==> src/rtl/logic_unit_pkg.sv <==
// logic_unit_pkg: op encoding and per-bit op helper
// shared by the logic unit pipeline
package logic_unit_pkg;

  localparam int OP_W = 3;

  typedef enum logic [OP_W-1:0] {
    OP_AND    = 3'd0,
    OP_OR     = 3'd1,
    OP_NAND   = 3'd2,
    OP_NOR    = 3'd3,
    OP_XOR    = 3'd4,
    OP_XNOR   = 3'd5,
    OP_NOT_A  = 3'd6,
    OP_PASS_A = 3'd7
  } op_e;

  // one bit lane; the top replicates it across WIDTH
  function automatic logic apply_op(
    op_e  op,
    logic a,
    logic b
  );
    logic r;
    r = 1'b0;
    unique case (op)
      OP_AND:    r = a & b;
      OP_OR:     r = a | b;
      OP_NAND:   r = ~(a & b);
      OP_NOR:    r = ~(a | b);
      OP_XOR:    r = a ^ b;
      OP_XNOR:   r = ~(a ^ b);
      OP_NOT_A:  r = ~a;
      OP_PASS_A: r = a;
    endcase
    return r;
  endfunction

endpackage

==> src/rtl/logic_unit_stage.sv <==
// logic_unit_stage: generic valid/ready register slice
// ready passes through when the slice is empty or draining
module logic_unit_stage #(
  parameter int W = 8
) (
  input  logic         clk,
  input  logic         rst_n,
  input  logic         in_valid,
  output logic         in_ready,
  input  logic [W-1:0] in_data,
  output logic         out_valid,
  input  logic         out_ready,
  output logic [W-1:0] out_data
);

  assign in_ready = !out_valid | out_ready;

  always_ff @(posedge clk or negedge rst_n) begin
    if (!rst_n) begin
      out_valid <= 1'b0;
      out_data  <= '0;
    end else if (in_ready) begin
      out_valid <= in_valid;
      if (in_valid) out_data <= in_data;
    end
  end

endmodule

==> src/rtl/logic_unit_pipe.sv <==
// logic_unit_pipe: two-stage pipelined bitwise logic unit
// optional counters: define LOGIC_UNIT_PIPE_STATS_EN
module logic_unit_pipe
  import logic_unit_pkg::*;
#(
  parameter int               WIDTH     = 8,
  parameter logic [WIDTH-1:0] ACC_RESET = '0
) (
  input  logic             clk,
  input  logic             rst_n,
  input  logic             in_valid,
  output logic             in_ready,
  input  logic [2:0]       in_op,
  input  logic             in_acc,
  input  logic [WIDTH-1:0] in_a,
  input  logic [WIDTH-1:0] in_b,
  input  logic             acc_clr,
  output logic             out_valid,
  input  logic             out_ready,
  output logic [WIDTH-1:0] out_result,
  output logic             out_zero,
`ifdef LOGIC_UNIT_PIPE_STATS_EN
  output logic [31:0]      beat_count,
  output logic [31:0]      stall_count,
`endif
  output logic             out_parity
);

  localparam int S1W = OP_W + 1 + 2 * WIDTH;
  localparam int S2W = WIDTH + 2;

  logic [S1W-1:0]   s1_in;
  logic [S1W-1:0]   s1_q;
  logic             s1_valid;
  logic             s2_ready;
  logic [S2W-1:0]   s2_in;
  logic [S2W-1:0]   s2_q;
  op_e              s1_op;
  logic             s1_acc;
  logic [WIDTH-1:0] s1_a;
  logic [WIDTH-1:0] s1_b;
  logic [WIDTH-1:0] opa;
  logic [WIDTH-1:0] res;
  logic [WIDTH-1:0] acc;
  logic             s2_load;

  assign s1_in = {in_op, in_acc, in_a, in_b};

  logic_unit_stage #(.W(S1W)) u_s1 (
    .clk       (clk),
    .rst_n     (rst_n),
    .in_valid  (in_valid),
    .in_ready  (in_ready),
    .in_data   (s1_in),
    .out_valid (s1_valid),
    .out_ready (s2_ready),
    .out_data  (s1_q)
  );

  assign s1_op  = op_e'(s1_q[S1W-1 -: OP_W]);
  assign s1_acc = s1_q[2*WIDTH];
  assign s1_a   = s1_q[2*WIDTH-1:WIDTH];
  assign s1_b   = s1_q[WIDTH-1:0];
  assign opa    = s1_acc ? acc : s1_a;

  always_comb begin
    res = '0;
    for (int i = 0; i < WIDTH; i++) begin
      res[i] = apply_op(s1_op, opa[i], s1_b[i]);
    end
  end

  assign s2_in   = {res, ~|res, ^res};
  assign s2_load = s1_valid & s2_ready;

  logic_unit_stage #(.W(S2W)) u_s2 (
    .clk       (clk),
    .rst_n     (rst_n),
    .in_valid  (s1_valid),
    .in_ready  (s2_ready),
    .in_data   (s2_in),
    .out_valid (out_valid),
    .out_ready (out_ready),
    .out_data  (s2_q)
  );

  assign {out_result, out_zero, out_parity} = s2_q;

  // clear wins over a same-edge load
  always_ff @(posedge clk or negedge rst_n) begin
    if (!rst_n) begin
      acc <= ACC_RESET;
    end else if (acc_clr) begin
      acc <= ACC_RESET;
    end else if (s2_load) begin
      acc <= res;
    end
  end

`ifdef LOGIC_UNIT_PIPE_STATS_EN
  always_ff @(posedge clk or negedge rst_n) begin
    if (!rst_n) begin
      beat_count  <= '0;
      stall_count <= '0;
    end else begin
      if (out_valid & out_ready) begin
        beat_count <= beat_count + 32'd1;
      end
      if (out_valid & !out_ready) begin
        stall_count <= stall_count + 32'd1;
      end
    end
  end
`endif

endmodule

==> config.mk <==
export PLATFORM = asap7
export DESIGN_NAME = logic_unit_pipe
export DESIGN_NICKNAME = d
export VERILOG_FILES = /design/src/rtl/logic_unit_pkg.sv /design/src/rtl/logic_unit_stage.sv /design/src/rtl/logic_unit_pipe.sv
export SDC_FILE = /design/constraint.sdc
export NUM_CORES = 1
export LEC_CHECK = 0
export BUFFER_PORTS_ARGS = -buffer_cell BUFx4_ASAP7_75t_R
export CAP_MARGIN = 25
export CORE_MARGIN = 1
export CORE_UTILIZATION = 25
export CORNER = BC
export DETAILED_ROUTE_END_ITERATION = 10
export PLACE_DENSITY = 0.5
export SETUP_SLACK_MARGIN = 30.0
export SKIP_LAST_GASP = 1
export SLEW_MARGIN = 40
export SYNTH_ARGS = -nofsm -noshare
export SYNTH_HDL_FRONTEND = slang
export SYNTH_SLANG_ARGS = --single-unit
==> constraint.sdc <==
# times in ps, capacitances in fF
create_clock -name clk -period 540 [get_ports clk]
set_clock_uncertainty 5 [all_clocks]
set_input_delay 162 -clock clk [delete_from_list [all_inputs] [get_ports clk]]
set_output_delay 162 -clock clk [all_outputs]
set_load 2 [all_outputs]
==> impl_metrics.env <==
export IMPL_finish_instance_area_um2=47.6
export IMPL_drtPass1Iterations=2
export IMPL_synth_area_um2=41.1
export IMPL_synth_fa_ha_area_frac=0
export IMPL_synth_top_area_share=0.369
export IMPL_synthXorXnorAreaFrac=0.0365
export IMPL_max_freq_ghz=2.53
export IMPL_hp_start="u_s2.out_data[9]"
export IMPL_grt_pass1_vias=2656
export IMPL_gp_congestion=0.518
export IMPL_clock_latency_ps=45
export IMPL_place_hpwl_um=601
export IMPL_fin_nets=389
export IMPL_ys_ff_latch=40
export IMPL_rsz0062_at_grt="no"
export IMPL_fin_crit_ps=396
export IMPL_cp_required_ps=373
export IMPL_rows=47
export IMPL_grt_max_degree=41
export IMPL_synth_warnings=1
export IMPL_worst_endpoint_arrival_ps=229
export IMPL_grt_usage=0.0478
export IMPL_die_h_um=14.8
export IMPL_num_io_pins=37
export IMPL_synth_flop_cell="DFFASRHQNx1"
export IMPL_cp_startpoint="out_ready"
export IMPL_m3_length_um=413
export IMPL_slew_headroom=0.491
export IMPL_drive_gt1_frac=0.263
export IMPL_finalHoldViolCount=0
export IMPL_cts_root_buf="BUFx4"
export IMPL_synthArstFlopShare=1.00
export IMPL_dieArea_um2=220
export IMPL_h_tree_depth=2
export IMPL_wl_m2_um=357
export IMPL_p_per_area_mw_per_mm2=9480
export IMPL_drc_errors=0
export IMPL_numPortBuffers=36
export IMPL_route_m4_wl_um=44
export IMPL_cts_resized=0
export IMPL_synth_seq_area_share=0.369
export IMPL_netlist_instances=308
export IMPL_routed_via_density=6.34
export IMPL_synth_comb_area_leader="simple AND/OR/NAND/NOR gates"
export IMPL_synthTopCellsByCount="40 x DFFASRHQNx1, 35 x AO21x1, 26 x INVx1, 26 x NOR2x1, 21 x AND2x2"
export IMPL_placed_cell_area_um2=46.9
export IMPL_cts_setup_buffers=0
export IMPL_synth_compound_area_share=0.235
export IMPL_pre_cts_ws_ps=144
export IMPL_die_w_um=14.8
export IMPL_worst_hold_path_type="reg2reg"
export IMPL_maxCapViolations=0
export IMPL_num_vias=2912
export IMPL_drt_iter0_markers=51
export IMPL_path_max_fanout=3
export IMPL_synthSimpleGateAreaFrac=0.272
export IMPL_setup_viol=0
export IMPL_cp_start_kind="input port"
export IMPL_design_core_area_um2=162
export IMPL_holdBufCountCts=0
export IMPL_clock_path_buffers=2
export IMPL_cp_end_kind="output port"
export IMPL_finalCritPeriodShare=0.733
export IMPL_setup_tns_ps=0
export IMPL_final_max_slew_viol_count=0
export IMPL_n_antenna_cell=0
export IMPL_fillers=803
export IMPL_worstSetupPathType="in2out"
export IMPL_ant_nets=0
export IMPL_wl_per_cell_um=1.84
export IMPL_syn_avg_cell_area_um2=0.134
export IMPL_crit_reg2reg_launch="u_s1.out_data[19]"
export IMPL_synth_area_leaders="DFFASRHQNx1 37%, AO21x1 7.4%, NOR2x1 5.5%"
export IMPL_total_power_mw=0.452
export IMPL_peakVddDrop_uv=1760
export IMPL_synth_most_common_cell="DFFASRHQNx1"
export IMPL_cts_sinks=40
export IMPL_numCtsBuffers=5
export IMPL_clk_pin_slew_worst_paths_ps=19
export IMPL_synth_cell_type_count=31
export IMPL_layout_setup_ws_ps=144
export IMPL_grt_pass1_wl_um=1340
export IMPL_syn2layout_area_growth_pct=15.8
export IMPL_power_leakage_nw=23.5
export IMPL_cts_tree="done"
export IMPL_grt_overflow=0
export IMPL_run_status="completed"
export IMPL_synth_area_leader_cell="DFFASRHQNx1"
export IMPL_drt_wl_total_um=844
export IMPL_tightestPinTransition_ps=163
export IMPL_initial_core_util=0.253
[layout by cell type, fill, tap and decap left out, types with 2 or more instances in the layout]
| cell type | n |
|---|---|
| XOR2x2 | 3 |
| AND2x2 | 21 |
| NAND2x2 | 3 |
| OAI21x1 | 10 |
| DFFASRHQNx1 | 40 |
| NOR2x1 | 26 |
| BUFx4 | 41 |
| OR2x2 | 4 |
| XNOR2x1 | 4 |
| XNOR2x2 | 2 |
| AND4x1 | 16 |
| OA21x2 | 9 |
| AND3x1 | 10 |
| NAND2x1 | 10 |
| AOI21x1 | 10 |
| AOI211x1 | 12 |
| OR4x1 | 9 |
| TIEHIx1 | 40 |
| OA211x2 | 8 |
| AO21x1 | 35 |
| NOR3x1 | 2 |
| INVx1 | 26 |
| OR3x1 | 17 |
[where the power goes]
| part | internal, mW | switching, mW | total [mW] |
|---|---|---|---|
| Combinational | 0.124 | 0.107 | 0.230 |
| Clock | 0.0260 | 0.0437 | 0.0697 |
| Sequential | 0.121 | 0.0310 | 0.152 |
[per-layer routing]
layer  global-route usage  vias up  share of wire
M4                 0.0153       23          0.052
M6                      0        0              0
M2                  0.108     1656           0.42
M1                      -     1122              -
M7                      0        -              0
M3                 0.0928      111           0.49
M5                 0.0176        0          0.033
[critical path: stages]
cell and delay [ps]:
BUFx4 18, OR3x1 26, BUFx4 23
[stage by stage]
step	utilization	cells	hold WS, ps
floorplan	-	347	33.1
finish	0.293	459	34.4
global placement	0.289	451	34.7
CTS	0.293	459	35.1
detailed placement	0.289	451	35.0
global route	0.293	459	36.1
[cell type report]
type	instances	area (µm²)	area share
clock inverters	3	0.262	0.00551
multi-input cells	214	22.4	0.469
tie cells	40	1.75	0.0367
clock buffers	5	0.510	0.0107
repair buffers	36	3.67	0.0771
well taps	94	2.74	0.0575
flip-flops and latches	40	15.2	0.318
inverters	27	1.20	0.0251
[cell families after synthesis]
group                  count (synthesis)
AND/OR/NAND/NOR                      119
XOR/XNOR                               9
other                                  1
buffers and inverters                 53
AO/OA/AOI/OAI                         86
flip-flops                            40
[worst paths after layout]
| kind | end | slack (ps) | depth (start not counted) |
|---|---|---|---|
| setup reg to reg | u_s2.out_data[0] | 177 | 9 |
| hold reg to reg | u_s2.out_data[9] | 34 | 1 |
| min in group asynchronous | u_s1.out_data[4] | 122 | 1 |
| setup / recovery | in_ready | 144 | 3 |
| hold / removal | u_s2.out_data[9] | 34 | 1 |
| max in group asynchronous | acc[1] | 386 | 1 |
[state kept, by name (all words and copies together), names as in the netlist]
name            count
u_s2.out_data      10
u_s1.out_data      20
u_s1.out_valid      1
acc                 8
u_s2.out_valid      1
Power figures use the tool's default switching activity.
